[config.mk]
export PLATFORM = asap7
export DESIGN_NAME = muldiv
export DESIGN_NICKNAME = d
export VERILOG_FILES = /design/src/rtl/muldiv.sv
export SDC_FILE = /design/constraint.sdc
export NUM_CORES = 1
export LEC_CHECK = 0
export BUFFER_PORTS_ARGS = -buffer_cell BUFx2_ASAP7_75t_R
export CAP_MARGIN = 20
export CORE_UTILIZATION = 35
export CORNER = BC
export CTS_CLUSTER_DIAMETER = 30
export DETAILED_ROUTE_END_ITERATION = 8
export HOLD_SLACK_MARGIN = 5.0
export PLACE_DENSITY_LB_ADDON = 0.12
export SYNTH_ARGS = -nofsm -noshare
export SYNTH_HDL_FRONTEND = slang
export SYNTH_SLANG_ARGS = --single-unit
[constraint.sdc]
# times in ps, capacitances in fF
create_clock -name clk -period 400 [get_ports clk]
set_input_delay 40 -clock clk [delete_from_list [all_inputs] [get_ports clk]]
set_output_delay 40 -clock clk [all_outputs]
set_load 1 [all_outputs]
[src/rtl/muldiv.sv]
// Memory-mapped 16-bit unsigned multiply/divide coprocessor on the CPU peripheral bus.
// One shift-add or restoring-divide iteration per clock, 16 clocks per operation.
module muldiv (
  input  logic       clk,
  input  logic       rst,
  input  logic       cs,
  input  logic       we,
  input  logic [3:0] addr,
  input  logic [7:0] din,
  output logic [7:0] dout,
  output logic       rdy,
  output logic       irq
);

  typedef enum logic {IDLE, RUN} state_e;

  localparam logic [3:0] ADDR_A_L   = 4'h0;
  localparam logic [3:0] ADDR_A_H   = 4'h1;
  localparam logic [3:0] ADDR_B_L   = 4'h2;
  localparam logic [3:0] ADDR_B_H   = 4'h3;
  localparam logic [3:0] ADDR_CTRL  = 4'h4;
  localparam logic [3:0] ADDR_STAT  = 4'h5;
  localparam logic [3:0] ADDR_R0    = 4'h8;
  localparam logic [3:0] ADDR_R1    = 4'h9;
  localparam logic [3:0] ADDR_R2    = 4'hA;
  localparam logic [3:0] ADDR_R3    = 4'hB;

  state_e      state_q, state_d;
  logic [15:0] a_q, a_d;
  logic [15:0] b_q, b_d;
  logic [7:0]  ctrl_q, ctrl_d;
  logic        done_q, done_d;
  logic        dz_q, dz_d;
  logic [4:0]  count_q, count_d;
  logic [15:0] hi_q, hi_d;
  logic [15:0] lo_q, lo_d;
  logic [15:0] opnd_q, opnd_d;
  logic [31:0] res_q, res_d;
  logic [7:0]  dout_q, dout_d;
  logic        irq_q, irq_d;

  logic        busy;
  logic        wr_en;
  logic        rd_en;
  logic [7:0]  rd_data;
  logic [16:0] mul_sum;
  logic [16:0] div_shift;
  logic        div_ge;
  logic [15:0] step_hi;
  logic [15:0] step_lo;

  assign busy  = (state_q == RUN);
  assign wr_en = cs & we;
  assign rd_en = cs & ~we;

  assign rdy  = ~(cs & ~we & addr[3] & busy);
  assign dout = dout_q;
  assign irq  = irq_q;

  // One iteration: mul adds A into the high half and shifts right; div shifts the
  // 17-bit partial remainder left and subtracts B when it fits.
  always_comb begin
    mul_sum   = {1'b0, hi_q} + (lo_q[0] ? {1'b0, opnd_q} : 17'd0);
    div_shift = {hi_q, lo_q[15]};
    div_ge    = (div_shift >= {1'b0, opnd_q});
    if (ctrl_q[0]) begin
      step_hi = div_ge ? (div_shift[15:0] - opnd_q) : div_shift[15:0];
      step_lo = {lo_q[14:0], div_ge};
    end else begin
      step_hi = mul_sum[16:1];
      step_lo = {mul_sum[0], lo_q[15:1]};
    end
  end

  always_comb begin
    case (addr)
      ADDR_A_L:  rd_data = a_q[7:0];
      ADDR_A_H:  rd_data = a_q[15:8];
      ADDR_B_L:  rd_data = b_q[7:0];
      ADDR_B_H:  rd_data = b_q[15:8];
      ADDR_CTRL: rd_data = ctrl_q;
      ADDR_STAT: rd_data = {busy, done_q, 5'b0, dz_q};
      ADDR_R0:   rd_data = res_q[7:0];
      ADDR_R1:   rd_data = res_q[15:8];
      ADDR_R2:   rd_data = res_q[23:16];
      ADDR_R3:   rd_data = res_q[31:24];
      default:   rd_data = 8'h00;
    endcase
  end

  always_comb begin
    // NOTE: every _d starts from its _q so no path through this block infers a latch.
    state_d = state_q;
    a_d     = a_q;
    b_d     = b_q;
    ctrl_d  = ctrl_q;
    done_d  = done_q;
    dz_d    = dz_q;
    count_d = count_q;
    hi_d    = hi_q;
    lo_d    = lo_q;
    opnd_d  = opnd_q;
    res_d   = res_q;
    dout_d  = dout_q;
    irq_d   = done_q & ctrl_q[7];

    if (rd_en) begin
      dout_d = rd_data;
      if (addr == ADDR_STAT) done_d = 1'b0;
    end

    if (wr_en) begin
      case (addr)
        ADDR_A_L: a_d[7:0]  = din;
        ADDR_A_H: a_d[15:8] = din;
        ADDR_B_L: b_d[7:0]  = din;
        ADDR_B_H: b_d[15:8] = din;
        ADDR_CTRL: begin
          if (busy) ctrl_d[7] = din[7];
          else      ctrl_d    = din;
        end
        default: ;
      endcase
    end

    case (state_q)
      IDLE: begin
        if (wr_en && addr == ADDR_CTRL) begin
          state_d = RUN;
          count_d = 5'd16;
          hi_d    = 16'h0000;
          lo_d    = din[0] ? a_q : b_q;
          opnd_d  = din[0] ? b_q : a_q;
          done_d  = 1'b0;
          dz_d    = din[0] & (b_q == 16'h0000);
        end
      end
      RUN: begin
        hi_d    = step_hi;
        lo_d    = step_lo;
        count_d = count_q - 5'd1;
        // Last iteration commits all four result bytes at once; completion beats a STATUS clear.
        if (count_q == 5'd1) begin
          res_d   = {step_hi, step_lo};
          done_d  = 1'b1;
          state_d = IDLE;
        end
      end
      default: state_d = IDLE;
    endcase
  end

  // NOTE: sequential state uses non-blocking assignments only, so every flop samples pre-edge values.
  always_ff @(posedge clk) begin
    if (rst) begin
      state_q <= IDLE;
      a_q     <= 16'h0000;
      b_q     <= 16'h0000;
      ctrl_q  <= 8'h00;
      done_q  <= 1'b0;
      dz_q    <= 1'b0;
      count_q <= 5'd0;
      hi_q    <= 16'h0000;
      lo_q    <= 16'h0000;
      opnd_q  <= 16'h0000;
      res_q   <= 32'h0000_0000;
      dout_q  <= 8'h00;
      irq_q   <= 1'b0;
    end else begin
      state_q <= state_d;
      a_q     <= a_d;
      b_q     <= b_d;
      ctrl_q  <= ctrl_d;
      done_q  <= done_d;
      dz_q    <= dz_d;
      count_q <= count_d;
      hi_q    <= hi_d;
      lo_q    <= lo_d;
      opnd_q  <= opnd_d;
      res_q   <= res_d;
      dout_q  <= dout_d;
      irq_q   <= irq_d;
    end
  end

endmodule

==> metrics.txt, run 1 <==
Pwr Density ~8600 mW/mm^2; RePlAce Congestion approximately 0.56; DR WL M4 215 um; CTS Buffer Depth 2; Antenna Cells 0; layout cell share with drive strength beyond 1 44.6%; RSZ-0062 raised after global routing no; top-area cell type share of the netlist area approximately 29%; CTS tree done; worst path cell trace OR3x1 -> INVx1 -> FAx1 -> OA21x2 -> OA33x2 -> OA21x2 -> OAI22x1 -> AO211x2 -> AO32x1 -> XNOR2x2 -> AO21x2 -> OAI22x1; sequential cell area 39.9 sq um; Slew Limit Fails 0; Setup Slack @ Placement a little under 70 ps; worst min path class in2reg; Mean Syn Cell Area ~0.13 sq um; GR Overflow Total 0; Least-Margin Pin Slew roughly 150 ps; hold depth 3; count of cell types in the netlist between 40 and 50; Top Family by Delay on Critical Path compound AO/OA/AOI/OAI gates; number of DRC markers in iteration 0 about 230; Max VDD drop between 3000 and 4000 uV; crit path time final 336 ps; M3 routed WL 1880 um; Core Util, Final between 30% and 40%; Reg clk slew, reported paths 14 ps; HPWL after DPL about 2800 um; max_slew headroom 53.7%; vias in the first global route approximately 9100; CP Launch Type flop; # clock sinks around 140; Commonest cells post-synth DFFHQNx1, OA211x2, NAND2x1; post-DR wirelength/cell about 3.1 um; Critical Path AT roughly 390 ps; Leakage Power about 0.10 uW; Synth async-reset ratio 0%; Crit. End Element flop; register area share after synthesis around 29%; status finished clean; crit path buf inv count 1; post-synthesis adder-cell area fraction about 1.7%; TNS Setup 0 ps; FMAX just under 3000 MHz; worst-path maximum fanout 6; Die H between 20 and 25 um; post_cts resized 0; Layout Nets 1101; final worst setup slack approximately 64 ps; DRT Pass-1 Iters 4; total track usage approximately 9.7%; Req. time, crit path 450 ps; Worst R2R Path Depth 12; Yosys top cell by area DFFHQNx1; worst skew pair latency 65 ps; cell with the most instances after synthesis DFFHQNx1; Synthesized Nets around 1100; XOR/XNOR share of the synthesized area ~7%; Ports 26; Final Cycle Share 84.1%; Synth area leaders DFFHQNx1, OA211x2, NAND2x1; largest net degree at the start of global routing between 50 and 60; Port Buffers 25; filler instances between 1500 and 2000; cts bufs inserted 17; Top FF cell, synth DFFHQNx1; largest family of logic cells by synthesized area compound AO/OA/AOI/OAI gates; MaxCap Viol Count 0; area of the multi-input gates just under 90 sq um; final setup vio count 0; synthesized area approximately 140 sq um; Mapped Cells 1099; DRC 0; Simple-Gate Fraction of Synth Area 20.9%; final wirelength roughly 3900 um; Post-DRT Antenna Nets 0; Vias/cell approximately 8.4; Total Power about 1300 uW; Die Wd roughly 22 um; final hold violation count 0; Setup CP Type reg2reg; Crit. path cell count 12; CP peak stage delay roughly 50 ps; Starting Density a little over a third; first-pass GRT wire length around 5700 um; cts hold-fix bufs 8; M2 wire length approximately 1700 um; Area Growth Syn to Fin 4.66%; H-tree depth 4; area of the die 482 sq um; Clock Skew about 4.4 ps; Synth Warn # 1; detailed-route via count between 10000 and 15000; FF+latch count, synth ~140; setup bufs post-CTS 0; post-synthesis compound-gate area fraction between 30 and 40%; Slowest-stage cell, CP DFFHQNx1; Rows 73; core area between 300 and 400 sq um; Clock Root Buffer BUFx4
[final timing paths]
path	start	to	slack, ps
max	opnd_q[0]	res_q[29]	64
min	rst	dout[5]	11
max reg2reg	opnd_q[0]	res_q[29]	64
min reg2reg	res_q[0]	res_q[0]	36
[power breakdown]
group	switching (uW)	internal, uW	leakage, uW
Clock	230	364	0.00525
Combinational	72.6	58.6	0.0764
Sequential	8.39	526	0.0226
[worst min-delay path: stages]
cell and delay [ps]:
BUFx2 10, BUFx2 22, AOI211x1 11
[cell type report]
class / count / share of cell area, %
Clock buffer: 25 / 3.49
Clock inverter: 7 / 0.390
Inverter: 95 / 2.91
Multi-Input combinational cell: 777 / 59.8
Sequential cell: 137 / 27.4
Tap cell: 146 / 2.92
Timing Repair Buffer: 55 / 3.05
[cell families (layout without fill, tap and decap cells)]
kind of cell / Yosys count / count (layout)
xor gates and xnor gates: 59 / 59
DFF: 137 / 137
and+or+nand+nor: 325 / 325
AOI/OAI and AO/OA: 376 / 376
buffers and inverters: 185 / 182
adders and majority gates: 17 / 17
[placed cells by master, fill, tap and decap left out, types with 6 or more instances in the layout]
cell type	count
AO32x1	14
AND2x2	55
AND4x1	18
AOI211x1	26
NAND2x1	108
AND3x1	19
BUFx10	16
OA21x2	45
BUFx2	33
OR3x1	33
XNOR2x1	8
DFFHQNx1	137
MAJx2	15
INVx1	89
OAI21x1	12
NOR2x1	27
AO21x1	62
BUFx3	20
INVx2	6
OR4x1	9
OR2x2	49
AO221x1	9
XNOR2x2	39
XOR2x2	12
OA22x2	30
AOI21x1	15
OA211x2	131
[metrics by stage]
stage / cells / hold slack (ps) / instance area [sq um]
after floorplan: 1099 / 34.0 / 139
final: 1242 / 11.2 / 146
after global routing: 1242 / 9.03 / 146
after global placement: 1202 / 35.5 / 140
after CTS: 1242 / 7.66 / 146
after detailed placement: 1202 / 35.4 / 140
[flip-flops by register name, summed over array words and instances, names as in the netlist]
signal	cells
irq	1
opnd_q	16
ctrl_q	8
a_q	16
done_q	1
count_q	5
dz_q	1
busy	1
lo_q	16
res_q	32
hi_q	16
b_q	16
dout	8
[metal layers]
layer	global-route usage [%]	part of all wire [%]
M2	24.3	44
M3	19.1	48
M4	1.73	5.5
M5	1.90	1.9
M6	0	0
M7	0	0
(Power assumes the default switching activity.)
==> run 2, diff against run 1 <==
- clock period: 400 -> 285 ps (I/O delays scaled with it)
==> metrics.txt, run 2 (synthesis results as in run 1) <==
status finished, violations left (was finished clean); failing checks negative setup slack; final setup vio count 9 (was 0); Die Wd 22.0 um (unchanged); DRC 0 (unchanged); Top Family by Delay on Critical Path compound AO/OA/AOI/OAI gates (unchanged); Ports 26 (unchanged); Rows 73 (unchanged); core area 392 sq um (unchanged); Critical Path AT 341 ps (was 386 ps); RePlAce Congestion 0.588 (was 0.564); Reg with most FFs res_q (unchanged); cts bufs inserted 17 (unchanged); layout cell share with drive strength beyond 1 50.7% (was 44.6%); number of DRC markers in iteration 0 234 (unchanged); Final Cycle Share 103% (was 84.1%); Worst R2R Path Depth 12 (unchanged); M3 routed WL 1960 um (was 1880 um); Core Util, Final 40.0% (was 37.2%); FMAX 3420 MHz (was 2970 MHz); worst skew pair latency 65 ps (about the same); Crit. path cell count 12 (unchanged); RR Startpoint lo_q[0] (was opnd_q[0]); Reg clk slew, reported paths 13 ps (was 14 ps); DRT Pass-1 Iters 4 (unchanged); Clock Root Buffer BUFx4 (unchanged); flop-to-flop setup slack -8 ps (was 64 ps); CP peak stage delay 38 ps (was 50 ps); H-tree depth 4 (unchanged); Clock Skew 6.33 ps (was 4.35 ps); Antenna Cells 0 (unchanged); Vias/cell 8.01 (was 8.37); final wirelength 4050 um (was 3890 um); worst-path maximum fanout 4 (was 6); Pwr Density 11500 mW/mm^2 (was 8640 mW/mm^2); Crit. End Element flop (unchanged); CP Launch Type flop (unchanged); CP Capture Point res_q[29] (unchanged); commonest non-fill, non-tap cell in the layout DFFHQNx1 (unchanged); Clock Power Share 46.7% (was 47.1%); Max VDD drop 4130 uV (was 3320 uV); detailed-route via count 10800 (was 10400); sequential share of power 41.5% (was 42.4%); final worst setup slack -7.69 ps (was 63.6 ps); final hold violation count 0 (unchanged); area of the die 482 sq um (unchanged); M2 wire length 1790 um (was 1720 um); Psw 429 uW (was 311 uW); first-pass GRT wire length 5840 um (was 5680 um); Post-DRT Antenna Nets 0 (unchanged); MaxCap Viol Count 0 (unchanged); worst path cell trace OR3x1 -> INVx1 -> FAx1 -> OA21x2 -> OA33x2 -> OA21x2 -> OAI22x1 -> AO211x2 -> AO32x1 -> XNOR2x2 -> AO21x2 -> OAI22x1 (unchanged); crit path buf inv count 1 (unchanged); max_slew headroom 47.6% (was 53.7%); worst min path class in2reg (unchanged); Area Growth Syn to Fin 12.5% (was 4.66%); Least-Margin Pin Slew 168 ps (was 148 ps); switching share of total power 23.7% (was 24.7%); total track usage 10.1% (was 9.69%); Starting Density 35.6% (unchanged); vias in the first global route 9491 (was 9097); HPWL after DPL 2920 um (was 2800 um); Setup CP Type reg2reg (unchanged); largest net degree at the start of global routing 51 (unchanged); Layout Nets 1211 (was 1101); Slowest-stage cell, CP DFFHQNx1 (unchanged); max FFs per register 32 (unchanged); Req. time, crit path 334 ps (was 450 ps); RSZ-0062 raised after global routing yes (was no); GR Overflow Total 0 (unchanged); crit path time final 293 ps (was 336 ps); Internal Power 1380 uW (was 949 uW); post-DR wirelength/cell 3.00 um (was 3.13 um); # clock sinks 137 (unchanged); Die H 22.0 um (unchanged); CTS tree done (unchanged); most frequent cells in the layout DFFHQNx1, OA211x2, BUFx3, NAND2x1, INVx1 (was DFFHQNx1, OA211x2, NAND2x1, INVx1, AO21x1); Port Buffers 25 (unchanged); combinational share of power 11.9% (was 10.4%); DR WL M4 234 um (was 215 um); worst reg2reg endpoint res_q[29] (unchanged); Leakage Power 0.121 uW (was 0.104 uW); TNS Setup -25.2 ps (was 0 ps); CP Launch Point lo_q[0] (was opnd_q[0]); CTS Buffer Depth 2 (unchanged); Slew Limit Fails 0 (unchanged)
[run 2: cell count changes in the layout (fill, tap and decap cells not counted), sizes merged]
| cell | before | now |
|---|---|---|
| INV | 102 | 97 |
| BUF | 80 | 193 |
[run 2: how the worst min path moves through the flow]
stage	start	endpoint	slack (ps)	cells after the start
floorplan	res_q[29]	res_q[29]	34	1
global placement	res_q[0]	res_q[0]	36	1
detailed placement	res_q[0]	res_q[0]	36	1
CTS	din[6]	b_q[6]	10	4
global route	din[6]	b_q[6]	10	4
finish	cs	dout[1]	12	3
[run 2: per-layer routing]
layer | vias up | global-route usage [%] | share of wire, %
M7 | - | 0 | 0
M5 | 0 | 1.64 | 1.4
M6 | 0 | 0 | 0
M1 | 4084 | - | -
M4 | 54 | 2.00 | 5.8
M3 | 475 | 20.0 | 48
M2 | 6203 | 25.0 | 44
[run 2: repair_timing]
action,4_1_cts,5_1_grt
endpoints found under the setup margin,17,20
endpoints found under the hold margin,35,0
setup buffers,6,7
pin swaps,8,18
cloned,0,1
hold buffers,14,0
resized for setup,9,10
[run 2: worst reg2reg max path, stage by stage (launching register included)]
cell      delay (ps)
DFFHQNx1          38
OR3x1             24
INVx1             10
FAx1              23
OA21x2            22
OA33x2            24
OA21x2            15
OAI22x1           13
AO211x2           25
AO32x1            25
XNOR2x2           27
AO21x2            19
OAI22x1           11
[run 2: stage by stage]
stage	instance area, sq um	power (uW)	setup WS (ps)	hold slack (ps)	std cells
floorplan	140	932	-21.9	34.0	1099
CTS	156	1810	-7.32	10.3	1342
global placement	148	974	-7.21	36.4	1292
global route	157	1850	-13.2	9.84	1350
detailed placement	148	974	-9.10	36.1	1292
finish	157	1810	-7.69	12.3	1350
[run 2: final cells by class]
type | count | area, sq um
timing repair buffer | 165 | 14.8
clock buffer | 28 | 5.47
clock inverter | 2 | 0.190
multi-input combinational | 777 | 87.7
tap | 146 | 4.26
sequential | 137 | 40.0
inverter | 95 | 4.27
fill | 1925 | 235
[run 2: power groups by stage]
stage          Sequential, uW  Combinational, uW  Clock [uW]
2_1_floorplan             769                163           0
3_3_place_gp              771                203           0
3_5_place_dp              771                202           0
4_1_cts                   749                209         851
5_1_grt                   748                224         876
6_report                  749                214         842
==> run 3, diff against run 2 <==
- RECOVER_POWER: default -> 50
==> metrics.txt, run 3 (synthesis results as in run 1) <==
status finished, violations left (unchanged); failing checks negative setup slack (unchanged); Pwr Density 11500 mW/mm^2 (about the same); total track usage 10.1% (unchanged); most frequent cells in the layout DFFHQNx1, OA211x2, NAND2x1, BUFx3, INVx1 (was DFFHQNx1, OA211x2, BUFx3, NAND2x1, INVx1); detailed-route via count 10900 (was 10800); H-tree depth 4 (unchanged); Slew Limit Fails 0 (unchanged); Reg with most FFs res_q (unchanged); core area 392 sq um (unchanged); Setup Slack @ Placement -9.10 ps (unchanged); # clock sinks 137 (unchanged); final worst setup slack -8.22 ps (was -7.69 ps); worst path cell trace OR3x1 -> INVx1 -> FAx1 -> OA21x2 -> OA33x2 -> OA21x2 -> OAI22x1 -> AO211x2 -> AO32x1 -> XNOR2x2 -> AO21x2 -> OAI22x1 (unchanged); Clock Power Share 46.7% (about the same); Final Instance Area 157 sq um (about the same); FMAX 3410 MHz (was 3420 MHz); flop-to-flop setup slack -8 ps (about the same); Starting Density 35.6% (unchanged); sequential cell area 40.0 sq um (unchanged); CTS tree done (unchanged); sequential share of power 41.4% (was 41.5%); CTS Buffer Depth 2 (unchanged); Layout Nets 1211 (unchanged); Req. time, crit path 333 ps (was 334 ps); post-DR wirelength/cell 3.01 um (was 3.00 um); Reg clk slew, reported paths 12 ps (was 13 ps); Final Cycle Share 103% (about the same); Critical Path AT 342 ps (was 341 ps); area of the multi-input gates 87.7 sq um (unchanged); final hold violation count 0 (unchanged); Vias/cell 8.05 (was 8.01); first-pass GRT wire length 5840 um (unchanged); worst skew pair latency 65 ps (about the same); switching share of total power 23.8% (was 23.7%); Die Wd 22.0 um (unchanged); Clock Skew 5.86 ps (was 6.33 ps); largest net degree at the start of global routing 51 (unchanged); worst-path maximum fanout 4 (unchanged); crit path time final 293 ps (about the same); layout cell share with drive strength beyond 1 50.7% (unchanged); Port Buffers 25 (unchanged); DRC 0 (unchanged); RR Startpoint opnd_q[0] (was lo_q[0]); Post-DP Area 148 sq um (unchanged); worst min path class in2reg (unchanged); area of the die 482 sq um (unchanged); combinational share of power 11.9% (about the same); RePlAce Congestion 0.588 (unchanged); Rows 73 (unchanged); final setup vio count 9 (unchanged); Leakage Power 0.120 uW (was 0.121 uW); Top Family by Delay on Critical Path compound AO/OA/AOI/OAI gates (unchanged); CP Launch Point opnd_q[0] (was lo_q[0]); Clock Root Buffer BUFx4 (unchanged); GR Overflow Total 0 (unchanged); Slowest-stage cell, CP DFFHQNx1 (unchanged); final wirelength 4060 um (was 4050 um); RSZ-0062 raised after global routing yes (unchanged); number of DRC markers in iteration 0 210 (was 234); Internal Power 1380 uW (about the same); Antenna Cells 0 (unchanged); Post-DRT Antenna Nets 0 (unchanged); MaxCap Viol Count 0 (unchanged); vias in the first global route 9491 (unchanged); Ports 26 (unchanged); Area Growth Syn to Fin 12.4% (was 12.5%); hold path start cs (unchanged); HPWL after DPL 2920 um (unchanged); max_slew headroom 42.3% (was 47.6%); Setup CP Type reg2reg (unchanged); CP Launch Type flop (unchanged); max FFs per register 32 (unchanged); crit path buf inv count 1 (unchanged); Crit. End Element flop (unchanged); Total Power 1810 uW (about the same); Die H 22.0 um (unchanged); commonest non-fill, non-tap cell in the layout DFFHQNx1 (unchanged); DRT Pass-1 Iters 4 (unchanged); Max VDD drop 4120 uV (was 4130 uV); cts bufs inserted 17 (unchanged); filler instances 1927 (was 1925); CP peak stage delay 38 ps (about the same); Least-Margin Pin Slew 185 ps (was 168 ps); Psw 431 uW (was 429 uW)
## run 3: changes by cell type in the layout (fill, tap and decap cells not counted)
| cell | previous run | this run |
|---|---|---|
| BUFx2 | 41 | 47 |
| BUFx6f | 12 | 11 |
| BUFx3 | 111 | 106 |
## run 3: metrics by stage
step                      utilization, %  TNS, ps  cells  hold slack [ps]
after floorplan                        -     -100   1099             34.0
after global placement              37.8    -36.7   1292             36.4
after detailed placement            37.8    -49.2   1292             36.1
after CTS                           39.7    -18.4   1342             10.3
after global routing                40.0    -80.9   1350             9.84
final                               40.0    -23.7   1350             12.7
## run 3: timing repair
item | in CTS | in global routing
endpoints found under the setup margin | 17 | 20
gates resized for setup | 9 | 10
endpoints found under the hold margin | 35 | 0
pin swaps | 8 | 18
hold buffers | 14 | 0
setup buffers | 6 | 7
gates cloned | 0 | 1
## run 3: worst paths after layout
path / cells past startpoint / to
worst max-delay path: 12 / res_q[29]
worst min-delay path: 3 / dout[1]
worst max register to register: 12 / res_q[29]
worst min register to register: 1 / res_q[0]
## run 3: worst min-delay path: cells and delay by family
| kind | cells | cell delay (ps) |
|---|---|---|
| AND/OR/NAND/NOR | 1 | 21 |
| AO/OA/AOI/OAI | 1 | 14 |
| buffers and inverters | 1 | 11 |
## run 3: metal layers
layer	GRT usage (%)	vias up	wire (um)
M1	-	4084	-
M2	25.0	6231	1800
M3	20.0	502	1970
M4	2.00	45	233
M5	1.64	0	51
M6	0	0	0
M7	0	-	0
## run 3: layout make-up
| class | instances | share of cell area (%) |
|---|---|---|
| timing repair buffer | 165 | 9.36 |
| clock buffer | 28 | 3.49 |
| sequential | 137 | 25.6 |
| multi-input combinational | 777 | 56.0 |
| inverter | 95 | 2.73 |
| clock inverter | 2 | 0.121 |
| tap | 146 | 2.72 |
## run 3: power by group through the flow
stage	Combinational (uW)	Sequential (uW)	Clock (uW)
5_1_grt	224	748	876
4_1_cts	209	749	851
3_3_place_gp	203	771	0
3_5_place_dp	202	771	0
6_report	214	749	844
2_1_floorplan	163	769	0
